**config.mk**
```make
export PLATFORM = asap7
export DESIGN_NAME = telem_ft_framer
export DESIGN_NICKNAME = d
export VERILOG_FILES = /design/src/rtl/telem_ft_framer.sv
export SDC_FILE = /design/constraint.sdc
export NUM_CORES = 1
export LEC_CHECK = 0
export ABC_AREA = 1
export BUFFER_PORTS_ARGS = -buffer_cell BUFx4_ASAP7_75t_R
export CORE_MARGIN = 1
export CORE_UTILIZATION = 65
export CORNER = WC
export CTS_BUF_LIST = BUFx2_ASAP7_75t_R
export DETAILED_ROUTE_END_ITERATION = 10
export GPL_TIMING_DRIVEN = 0
export PLACE_DENSITY = 0.88
export SLEW_MARGIN = 0
export SYNTH_ARGS = -nofsm -noshare
export SYNTH_HDL_FRONTEND = slang
export SYNTH_SLANG_ARGS = --single-unit
```
**constraint.sdc**
```tcl
# times in ps, capacitances in fF
create_clock -name clk_128M -period 1210 [get_ports clk_128M]
set_clock_uncertainty 15 [all_clocks]
set_input_delay 60.5 -clock clk_128M [delete_from_list [all_inputs] [get_ports clk_128M]]
set_output_delay 60.5 -clock clk_128M [all_outputs]
set_load 0.5 [all_outputs]
```
**src/rtl/telem_ft_framer.sv**
```systemverilog
// Packet-to-FT245 framer: queues 88-bit telemetry packets and emits each one as
// eight 16-bit words on the ft user write port, honouring ui_din_full backpressure.
module telem_ft_framer #(
  parameter int unsigned PKT_DEPTH = 4,
  parameter logic [7:0]  MARK      = 8'h7C,
  parameter logic [15:0] SYNC0     = 16'hF00D,
  parameter logic [15:0] SYNC1     = 16'hC0DE,
  parameter logic [15:0] IDLE_WORD = 16'h00BC
) (
  input  logic                         clk_128M,
  input  logic                         rst_n,
  input  logic [87:0]                  packet_data,
  input  logic                         packet_valid,
  output logic [15:0]                  ui_din,
  output logic [1:0]                   ui_din_be,
  output logic                         ui_din_valid,
  input  logic                         ui_din_full,
  output logic [$clog2(PKT_DEPTH):0]   fifo_level,
  output logic                         busy,
  output logic [15:0]                  drop_count
);

  localparam int unsigned AW = $clog2(PKT_DEPTH);
  localparam int unsigned LW = AW + 1;

  typedef enum logic {IDLE, SEND} state_t;

  logic [87:0]   mem_q [PKT_DEPTH];
  logic [AW-1:0] wr_ptr_q, rd_ptr_q;
  logic [LW-1:0] level_q;
  logic [15:0]   drop_q;

  state_t        state_q;
  logic [2:0]    idx_q;
  logic [87:0]   frame_q;
  logic [15:0]   din_q;
  logic          valid_q;

  logic          fifo_full, fifo_empty, xfer, push, pop;
  logic [87:0]   head;

  function automatic logic [15:0] frame_word(input logic [87:0] d, input logic [2:0] i);
    case (i)
      3'd0:    frame_word = d[15:0];
      3'd1:    frame_word = d[31:16];
      3'd2:    frame_word = d[47:32];
      3'd3:    frame_word = d[63:48];
      3'd4:    frame_word = d[79:64];
      3'd5:    frame_word = {MARK, d[87:80]};
      3'd6:    frame_word = SYNC0;
      default: frame_word = SYNC1;
    endcase
  endfunction

  // Full/empty come from the registered level, so a same-cycle pop never admits a push
  // and a same-cycle push is never popped before it is visible.
  always_comb begin
    fifo_full  = (level_q == LW'(PKT_DEPTH));
    fifo_empty = (level_q == '0);
    xfer       = valid_q && !ui_din_full;
    push       = packet_valid && !fifo_full;
    pop        = !fifo_empty && ((state_q == IDLE) || (xfer && idx_q == 3'd7));
    head       = mem_q[rd_ptr_q];
  end

  always_ff @(posedge clk_128M) begin
    if (push) mem_q[wr_ptr_q] <= packet_data;
  end

  always_ff @(posedge clk_128M) begin
    if (!rst_n) begin
      wr_ptr_q <= '0;
      rd_ptr_q <= '0;
      level_q  <= '0;
      drop_q   <= '0;
    end else begin
      if (push) wr_ptr_q <= wr_ptr_q + 1'b1;
      if (pop)  rd_ptr_q <= rd_ptr_q + 1'b1;
      case ({push, pop})
        2'b10:   level_q <= level_q + 1'b1;
        2'b01:   level_q <= level_q - 1'b1;
        default: level_q <= level_q;
      endcase
      if (packet_valid && fifo_full && drop_q != '1) drop_q <= drop_q + 1'b1;
    end
  end

  always_ff @(posedge clk_128M) begin
    if (!rst_n) begin
      state_q <= IDLE;
      idx_q   <= '0;
      frame_q <= '0;
      din_q   <= IDLE_WORD;
      valid_q <= 1'b0;
    end else begin
      case (state_q)
        IDLE: begin
          if (pop) begin
            frame_q <= head;
            idx_q   <= '0;
            din_q   <= frame_word(head, 3'd0);
            valid_q <= 1'b1;
            state_q <= SEND;
          end
        end
        SEND: begin
          if (xfer) begin
            if (idx_q != 3'd7) begin
              idx_q <= idx_q + 3'd1;
              din_q <= frame_word(frame_q, idx_q + 3'd1);
            end else if (pop) begin
              frame_q <= head;
              idx_q   <= '0;
              din_q   <= frame_word(head, 3'd0);
            end else begin
              idx_q   <= '0;
              din_q   <= IDLE_WORD;
              valid_q <= 1'b0;
              state_q <= IDLE;
            end
          end
        end
        default: state_q <= IDLE;
      endcase
    end
  end

  assign ui_din       = din_q;
  assign ui_din_be    = 2'b11;
  assign ui_din_valid = valid_q;
  assign fifo_level   = level_q;
  assign busy         = (state_q == SEND);
  assign drop_count   = drop_q;

endmodule

```
======== After elaboration in Yosys (flattened, before gate mapping) ========
Memories as Yosys holds them, arrays and structs flattened. A register that Yosys moved wholly into a read port is not among the register bits.
Cells that the tools add are included.
word-level totals
  word-level logic and storage cells ...... 77
  bits in registers ....................... 132
  bits of input ports ..................... 92
  RAM bits ................................ 352
  output and inout port bits .............. 39
  memories ................................ 1
cells by class
  reduce and logical (&&, ||, !) cells .... 16
  multiplexer cells ....................... 28
  add/sub/neg operators ................... 6
  equal/unequal tests ..................... 16
  bitwise operators ....................... 1
memories
  name   words  bits a word  read ports  clocked after memory_dff  wr ports  line  RTL
  mem_q  4      88           1           1                         1         28    logic [87:0] mem_q [PKT_DEPTH];
operators with widths
  cell                                           count
  2-to-1 mux 88 bit                              3
  case mux 88 bit (2 select lines)               1
  case mux 16 bit (7 select lines)               1
  2-to-1 mux 16 bit                              4
  case mux 16 bit (2 select lines)               1
  adder 16 x 1 -> 16 bit, second input constant  1
  != test 16 bit, second input constant          1
  == test 3 bit, second input constant           5
  case mux 3 bit (2 select lines)                2
  2-to-1 mux 1 bit                               9
  2-to-1 mux 3 bit                               3
  adder 3 x 1 -> 3 bit, second input constant    2
  == test 3 x 2 -> 1 bit, second input constant  2
  logical AND 1 bit                              6
  logical NOT 3 bit                              2
  != test 2 bit, second input constant           3
  adder 2 x 1 -> 2 bit, second input constant    2
  2-to-1 mux 2 bit                               2
  case mux 1 bit (2 select lines)                2
  AND reduction 2 bit                            2
  AND reduction 4 bit                            1
  == test 3 x 1 -> 1 bit, second input constant  1
  logical NOT 1 bit                              3
  != test 3 bit, second input constant           1
  7 further kinds                                7

======== Longest topological paths before layout ========
Gate-level depths: netlist of the first run.
  depth in word-level cells ............... 9
  depth in mapped cells ................... 12
  gate-level depth less buffers ........... 10

======== Worst setup path before layout of the first run ========
Ideal clock, no wire load.
  path kind ............................... register -> register
  from .................................... register idx_q[0]
  to ...................................... register frame_q[20]
  data required time ...................... 1166.8 ps
  buffers on the path ..................... 2
  arrival time ............................ 404.9 ps
  clock period less this slack ............ 448.2 ps
  slack ................................... 761.8 ps
  cell stages (with the launch flop) ...... 10
  library setup time ...................... 28.2 ps
  cells stage by stage .................... DFFHQNx1 -> NOR2x2 -> NAND2x2 -> INVx1 -> AOI21x1 -> NOR2x2 -> INVx2 -> BUFx4f -> BUFx3 -> OA21x2
on the way
  word-level cells in the longest chain between the ends .. 8
  elaborated cells between the ends (all ways) .. 11
  classes of those cells .................. 3 x eq/ne; 4 x mux; 4 x reduce/logical
ends and longest elaborated chain
  what                              line  RTL
  from (decl)                       34    logic [2:0] idx_q;
  from (signal assigned)            109   idx_q <= idx_q + 3'd1;
  == test 3 bit                     62    pop = !fifo_empty && ((state_q == IDLE) || (xfer && idx_q == 3'd7));
  logical AND 1 bit                 62
  logical OR 1 bit                  62
  logical AND 1 bit                 62
  2-to-1 mux 88 bit (3 in series)   n/a
  case mux 88 bit (2 select lines)  n/a
  to (signal assigned)              92    frame_q <= '0;
  to (signal assigned)              99    frame_q <= head;
  to (signal assigned)              112   frame_q <= head;
  to (decl)                         35    logic [87:0] frame_q;
Parallel ways exist; a longest one is shown, timed or not. The select of a mux whose other input is x is not followed.
A chain may end at the register's enable or synchronous reset.

======== Final worst setup path of the first run ========
  from .................................... register level_q[1], in the netlist fifo_level[1]
  to ...................................... memory mem_q[3][41]
on the way
  word-level cells in the longest chain between the ends .. 5
ends and longest elaborated chain
  what                                    line  RTL
  from (decl)                             30    logic [LW-1:0] level_q;
  from (signal assigned)                  80    2'b10: level_q <= level_q + 1'b1;
  from (signal assigned)                  81    2'b01: level_q <= level_q - 1'b1;
  from (signal assigned)                  82    default: level_q <= level_q;
  == test 3 bit                           58    fifo_full = (level_q == LW'(PKT_DEPTH));
  logical NOT 1 bit                       61    push = packet_valid && !fifo_full;
  logical AND 1 bit                       61
  2-to-1 mux 1 bit                        67    if (push) mem_q[wr_ptr_q] <= packet_data;
  2-to-1 mux 1 bit (not written as such)  67
  to (decl)                               28
Every way passes these cells.

==> reports/results.ini, run 1 <==
[outcome]
status=completed

[routing]
wl_per_cell_um=2.45
drc=0
drtAntennaViolNets=0
first_pass_iters=4
routed_via_density=7.57
drt_iter0_markers=567
drt_wl_total_um=7910
vias=24440

[die]
placementRows=81
start_util_pct=65.5
fp.dieArea_sq_um=576
pin_count=131
core_area_sq_um=481
die_w_um=24.0
die_h_um=24.0

[clock_network]
cts_buffers=84
htree_num_levels=3
cts-root-buf=BUFx2
cts_max_path_buffers=3
clock-sinks=476
clk_pin_slew_ps=45
clk_latency_ps=178
cts_tree=done
post-cts-setup-buffers=0

[sta]
max_slew.worst_pin.slew_ps=147
hold_viol_final=0
max_freq_mhz=1820
fin_crit_sh_pct=45.5
setup_viol=0
slew-limit-headroom_pct=54.1
slew_viol_final=0
tns_ps=0
rsz0062_at_grt=false
post-route-min-period_ps=550

[placement]
port_buffers=127
gp_congestion=0.630
place_area_sq_um=332
hpwl_um=5170

[cells_and_area]
finalNetCount=3115
drive_gt1_share_pct=34.2
final_cell_mix=BUFx2, DFFHQNx1, AO21x1, NOR2x1, NAND2x1
design_area_sq_um=375
antennaDiodeCount=0
area_growth_pct=19.0
final_common_cell=BUFx2

[run]
maxCapViolations=0

[critical_path]
cp_slowest_cell=DFFHQNx1
end_kind=flop
crit_family=buffers and inverters
cp_max_fo=10
worst-path-buf-inv=4
max_stage_delay_ps=116
regToRegSetupSlack_ps=660
crit_path_start_kind=flop
crit_arrival_ps=685
critical_path.cell_chain=NAND2x2 > NOR2x2 > NOR2x2 > INVx2 > NOR2x2 > BUFx4f > BUFx2 > AO21x1 > BUFx2
critical_path_class=reg2reg
required_ps=1344
cp_common_cell=NOR2x2

[synthesis]
ys_ff_latch=476
yosysSeqAreaShare_pct=44.1
synthCells=2360
syn-cell-area_sq_um=315
ys.warnings.count=1
ys.flop_type=DFFHQNx1
synthArstFlopShare_pct=0
synth.avg_cell_area_sq_um=0.133
ys_types=34

[grt]
grt_max_degree=11
grt_pass1_vias=23131
grt_overflow=0
track_usage_pct=16.3
grt_pass1_wl_um=12100

[power]
power_density_mw_per_mm2=4090
total_leakage_power_uw=4.41
peakVddDrop_uv=2640

[worst_hold_path]
hp-class=in2reg

state kept, by name, indices dropped and copies added (netlist names), 2 cells and up, named ones only:
signal / flops
drop_count: 16
ui_din: 16
frame_q: 78
idx_q: 3
mem_q: 352
fifo_level: 3
rd_ptr_q: 2
wr_ptr_q: 2
cell usage after synthesis, drive strengths merged (12+ instances only):
cell	n	area share, %
NOR2	418	12
AND2	16	0.44
OA21	116	3.8
OR3	17	0.47
NAND2	285	8.0
AND3	12	0.33
DFFHQN	476	44
AO32	76	2.8
AO21	432	12
INV	94	1.3
AOI21	169	6.3
OAI21	34	1.3
BUF	183	5.9
area by class of cell:
| cell class | count | area [sq um] |
|---|---|---|
| well taps | 162 | 4.72 |
| plain buffers | 183 | 18.5 |
| repair buffers | 576 | 45.7 |
| fillers | 2128 | 106 |
| clock inverters | 15 | 0.875 |
| flip-flops and latches | 476 | 139 |
| tie cells | 2 | 0.0875 |
| clock buffers | 116 | 8.46 |
| inverters | 94 | 4.24 |
| multi-input cells | 1606 | 153 |
worst min-delay path: cells and delay by family:
kind	cells	cell delay, ps
buf+inv	5	147
compound gates	1	32
final timing paths:
check                   from  cells past startpoint            end
max            fifo_level[1]                      9   mem_q[3][41]
min          packet_data[62]                      6   mem_q[1][62]
max reg2reg    fifo_level[1]                      9   mem_q[3][41]
min reg2reg    drop_count[8]                      1  drop_count[8]
metal layers:
metal,routed length [um],GRT usage (%)
M2,2570,36.1
M4,1060,4.70
M7,0,0
M5,333,4.66
M3,3940,34.1
M6,8,0
report_power, final:
group / internal (uW) / switching [uW] / total (uW) / leakage, uW
Clock: 76.1 / 130 / 206 / 0.120
Combinational: 326 / 326 / 654 / 2.87
Sequential: 574 / 94.5 / 670 / 1.42
Total: 976 / 550 / 1530 / 4.41
cell families (layout without fill, tap and decap cells):
| group | after synthesis | in the layout | synth area share [%] |
|---|---|---|---|
| XOR/XNOR | 4 | 4 | 0.204 |
| AO/OA/AOI/OAI | 844 | 844 | 26.9 |
| flip-flops | 476 | 476 | 44.1 |
| buffers and inverters | 277 | 984 | 7.24 |
| AND/OR/NAND/NOR | 758 | 758 | 21.5 |
| other | 1 | 2 | 0.0139 |
metrics by stage:
| stage | setup slack [ps] | hold WS (ps) | util, % | cells | total power [uW] |
|---|---|---|---|---|---|
| 2_1_floorplan | 762 | 58.2 | - | 2361 | 1170 |
| 5_1_grt | 649 | 0.936 | 77.9 | 3230 | 1570 |
| 4_1_cts | 672 | 3.25 | 77.9 | 3229 | 1510 |
| 6_report | 660 | 18.2 | 77.9 | 3230 | 1530 |
| 3_5_place_dp | 693 | 72.4 | 69.2 | 2650 | 1290 |
| 3_3_place_gp | 696 | 71.2 | 69.2 | 2650 | 1280 |
repair_timing:
item,CTS,global route
resized for setup,0,0
endpoints found under the hold margin,405,2
hold buffers,448,1
Power figures use the tool's default switching activity.
==> run 2: changes to the inputs <==
Settings changed: CORE_UTILIZATION 65 to 63, PLACE_DENSITY 0.88 to 0.86.
Clock period 1210 ps to 513 ps, I/O delays scaled along.
==> run 2 against run 1 <==
The flow now finishes with violations (setup timing). Die area is 2.9% higher. Non-clock buffer count is 93 higher. Worst setup slack worse by 660 ps. Sequential power is 140% higher. Combinational power is 130% higher. Count of clock-buffer cells in the layout is 6 higher. Via count is 2.4% higher. Core utilization is 0.63 points lower. Routed wire length is 3.3% higher. Register-to-register slack worse by 660 ps. Largest power group unchanged.
==> reports/results.ini, run 2 (same netlist as run 1, synthesis figures left out) <==
[outcome]
status=complete, but fails checks
violations=setup timing

[worst_hold_path]
hold_depth=7
hp-class=in2reg

[sta]
max_freq_mhz=1950
max_slew.worst_pin.slew_ps=153
setup_viol=1
slew-limit-headroom_pct=52.1
fin_crit_sh_pct=100
worst_slack_ps=-0.147
slew_viol_final=0
post-route-min-period_ps=513
hold_viol_final=0

[clock_network]
clk_pin_slew_ps=39
htree_num_levels=3
clock-sinks=476
cts_tree=done
cts_max_path_buffers=3
cts-root-buf=BUFx2
cts_buffers=83
clk_latency_ps=186

[critical_path]
cp_common_cell=BUFx2
reg2reg_depth=6
cp_slowest_cell=DFFHQNx1
critical_path_class=reg2reg
crit_arrival_ps=668
end_kind=flop
critical_path.cell_chain=INVx2 > BUFx2 > BUFx2 > AOI21x1 > AO32x1 > OA21x2
crit_path_start_kind=flop
required_ps=668
max_stage_delay_ps=126
cp_max_fo=10

[routing]
drtAntennaViolNets=0
m2_length_um=2690
wl_per_cell_um=2.46
route.m4.wl_um=1060
drt_wl_total_um=8170
wl_m3_um=4130
first_pass_iters=4
routed_via_density=7.53
vias=25024
drt_iter0_markers=430
drc=0

[cells_and_area]
largest_register_ffs=352
regMostFlops=mem_q
final_common_cell=BUFx2
final_cell_mix=BUFx2, DFFHQNx1, AO21x1, NOR2x1, NAND2x1
largestRegisters=mem_q (352), frame_q (78)
drive_gt1_share_pct=36.2
antennaDiodeCount=0
fin_util_pct=77.3
finalNetCount=3207
area_growth_pct=21.2
multi_input_area_sq_um=153
nFillCells=2202
ff_latch_area_sq_um=139
design_area_sq_um=382

[die]
fp.dieArea_sq_um=593
start_util_pct=63.7
placementRows=82
pin_count=131
die_h_um=24.4
die_w_um=24.4
core_area_sq_um=494

[power]
peakVddDrop_uv=4250
total_leakage_power_uw=4.50
power_density_mw_per_mm2=9400

[grt]
grt_pass1_vias=23251
grt_pass1_wl_um=12100
grt_overflow=0
grt_max_degree=11
track_usage_pct=16.0

[placement]
hpwl_um=5220
port_buffers=127
place_area_sq_um=333
gp_congestion=0.623

[run]
maxCapViolations=0

-- run 2: cell count changes in the layout (fill, tap and decap cells not counted), sizes merged --
cell,change
BUF,+99
INV,-6
-- run 2: path summary, 6_finish.rpt --
path                                       from             to  slack [ps]
worst max register to register             flop    frame_q[40]        -0.1
worst min register to register    drop_count[3]  drop_count[3]          72
worst max-delay path                       flop    frame_q[40]        -0.1
worst min-delay path            packet_data[16]   mem_q[1][16]          11
-- run 2: power breakdown --
| part | switching, uW | internal (uW) |
|---|---|---|
| clock network | 309 | 186 |
| logic | 763 | 747 |
| registers | 225 | 1350 |
-- run 2: cell type report --
cell class | instances | share of cell area [%]
plain buffers | 183 | 4.89
clock buffers | 122 | 2.33
clock inverters | 9 | 0.138
inverters | 94 | 1.12
multi-input cells | 1606 | 40.1
flip-flops and latches | 476 | 36.4
well taps | 164 | 1.25
tie cells | 2 | 0.0229
repair buffers | 669 | 13.8
-- run 2: critical path, delay by kind of cell, from the launching register on --
kind / cells / cell delay, ps
AO/OA/AOI/OAI: 3 / 128
flip-flops: 1 / 126
buffers and inverters: 3 / 224
-- run 2: stage by stage --
| step | TNS [ps] | instances | worst slack, ps | hold slack, ps | total power [uW] |
|---|---|---|---|---|---|
| finish | -0.147 | 3325 | -0.147 | 10.7 | 3590 |
| global route | -27.4 | 3325 | -9.11 | -0.0218 | 3680 |
| CTS | 0 | 3246 | 10.7 | 0.0370 | 3540 |
| detailed placement | -61.6 | 2652 | -5.42 | 65.1 | 3030 |
| global placement | -33.6 | 2652 | -6.51 | 64.5 | 3000 |
| floorplan | 0 | 2361 | 64.8 | 23.4 | 2770 |
-- run 2: what timing repair did --
item,4_1_cts,5_1_grt
hold buffers,460,77
pin swaps,0,1
gates cloned,0,0
setup endpoints to repair,129,78
resized for setup,4,7
setup buffers,3,2
hold endpoints to repair,418,244
-- run 2: metal layers --
| metal | track usage [%] | vias to the layer above | share of wire (%) |
|---|---|---|---|
| M5 | 3.67 | 14 | 3.4 |
| M1 | - | 9413 | - |
| M7 | 0 | - | 0 |
| M4 | 4.26 | 292 | 13 |
| M3 | 34.2 | 2012 | 51 |
| M6 | 0 | 0 | 0.073 |
| M2 | 35.8 | 13293 | 33 |
==> run 3: changes to the inputs <==
Settings changed: CORE_ASPECT_RATIO from default to 0.6, CORE_MARGIN 1 to 1.5, PLACE_DENSITY 0.86 to 0.84.
==> run 3 against run 2 <==
The run now ends clean. Combinational power about the same. Via count increased by 0.50%. Sequential power about the same. First-iteration DRC count increased by 39%. Count of clock-buffer cells in the layout decreased by 4. Core utilization decreased by 0.37 points. Clock power about the same. Fmax increased by 0.75%. Largest power group unchanged.
==> reports/results.ini, run 3 (same netlist as run 1, synthesis figures left out) <==
[cells_and_area]
largest_register_ffs=352
final_cell_mix=BUFx2, DFFHQNx1, AO21x1, NOR2x1, NAND2x1
ff_latch_area_sq_um=139
finalNetCount=3142
fin_cells=3260
regMostFlops=mem_q
final_common_cell=BUFx2
largestRegisters=mem_q (352), frame_q (78)
nFillCells=2218
drive_gt1_share_pct=35.0
area_growth_pct=19.9
multi_input_area_sq_um=153
antennaDiodeCount=0

[die]
core_area_sq_um=491
placementRows=63
start_util_pct=64.2
die_w_um=31.9
fp.dieArea_sq_um=647
pin_count=131
die_h_um=20.3

[placement]
dp.cells=2646
hpwl_um=5720
port_buffers=127
gp_congestion=0.629

[clock_network]
cts_tree=done
htree_num_levels=3
clk_latency_ps=176
clock-sinks=476
clk_pin_slew_ps=42
cts_buffers=78
cts_max_path_buffers=3
cts-root-buf=BUFx2

[routing]
drc=0
first_pass_iters=4
vias=25148
wl_per_cell_um=2.60
drt_iter0_markers=597
drt_wl_total_um=8480
routed_via_density=7.71
drtAntennaViolNets=0

[critical_path]
cp_max_fo=10
cp_common_cell=BUFx2
worst-path-buf-inv=3
required_ps=657
crit_arrival_ps=653
critical_path_class=reg2reg
critical_path.cell_chain=INVx2 > BUFx2 > BUFx2 > AOI21x1 > AO32x1 > OA21x2
crit_family=buffers and inverters
crit_path_start_kind=flop
end_kind=flop
max_stage_delay_ps=121
cp_slowest_cell=DFFHQNx1

[sta]
fin_crit_sh_pct=99.3
holdWs_ps=10.4
max_slew.worst_pin.slew_ps=150
post-route-min-period_ps=509
max_freq_mhz=1960
hold_viol_final=0
slew-limit-headroom_pct=53.1
rsz0062_at_grt=false
slew_viol_final=0
setup_viol=0

[grt]
track_usage_pct=15.5
grt_pass1_wl_um=12700
grt_pass1_vias=23256
grt_overflow=0
grt_max_degree=11

[outcome]
status=completed

[power]
power_density_mw_per_mm2=9550
p_total_uw=3600
total_leakage_power_uw=4.45
peakVddDrop_uv=4430

[worst_hold_path]
hp-class=in2reg

[run]
maxCapViolations=0

==> run 3: cell count changes in the layout (fill, tap and decap cells not counted), sizes merged <==
| cell | previous run | this run |
|---|---|---|
| INV | 103 | 108 |
| BUF | 974 | 910 |
==> run 3: final timing paths <==
check / from / endpoint / slack, ps / cells after the start
setup reg to reg: flop / frame_q[22] / 4 / 6
hold reg to reg: drop_count[3] / drop_count[3] / 73 / 1
setup / recovery: flop / frame_q[22] / 4 / 6
hold / removal: packet_valid / drop_count[8] / 10 / 9
==> run 3: repair_timing <==
action                                  CTS  global route
hold buffers                            463            13
endpoints found under the setup margin  102           171
setup buffers                             3             3
endpoints found under the hold margin   418            20
pin swaps                                 0             1
resized for setup                         3            15
==> run 3: report_power, final <==
part / internal (uW) / total (uW) / switching [uW] / leakage (uW)
Sequential: 1350 / 1580 / 225 / 1.42
Combinational: 747 / 1530 / 783 / 2.92
Clock: 182 / 492 / 310 / 0.122
==> run 3: routing by layer <==
layer	vias up	track usage [%]	routed length [um]
M1	9289	-	-
M2	13299	37.0	2870
M3	2266	29.5	3820
M4	280	6.45	1510
M5	14	3.07	262
M6	0	0	11
M7	-	0	0
==> run 3: area by class of cell <==
| type | instances | area share (%) |
|---|---|---|
| multi-input cells | 1606 | 40.6 |
| inverters | 94 | 1.13 |
| flip-flops and latches | 476 | 36.8 |
| clock buffers | 118 | 2.28 |
| well taps | 158 | 1.22 |
| clock inverters | 14 | 0.220 |
| repair buffers | 609 | 12.8 |
| tie cells | 2 | 0.0232 |
| plain buffers | 183 | 5.00 |
==> run 3: tightest hold or removal path, stage by stage <==
cell and delay [ps]:
BUFx2 19, BUFx2 23, BUFx4 31, BUFx2 32, NAND3x1 23, NOR2x1 25
INVx1 16, OAI21x1 18, AOI21x1 14
==> run 3: metrics by stage <==
step	setup TNS (ps)	utilization, %	instance area (sq um)	worst slack [ps]
after global routing	0	76.9	377	0.223
after floorplan	0	-	315	64.8
after CTS	0	76.6	376	4.51
after global placement	0	67.8	332	0.699
after detailed placement	-6.87	67.8	332	-1.20
final	0	76.9	377	3.68
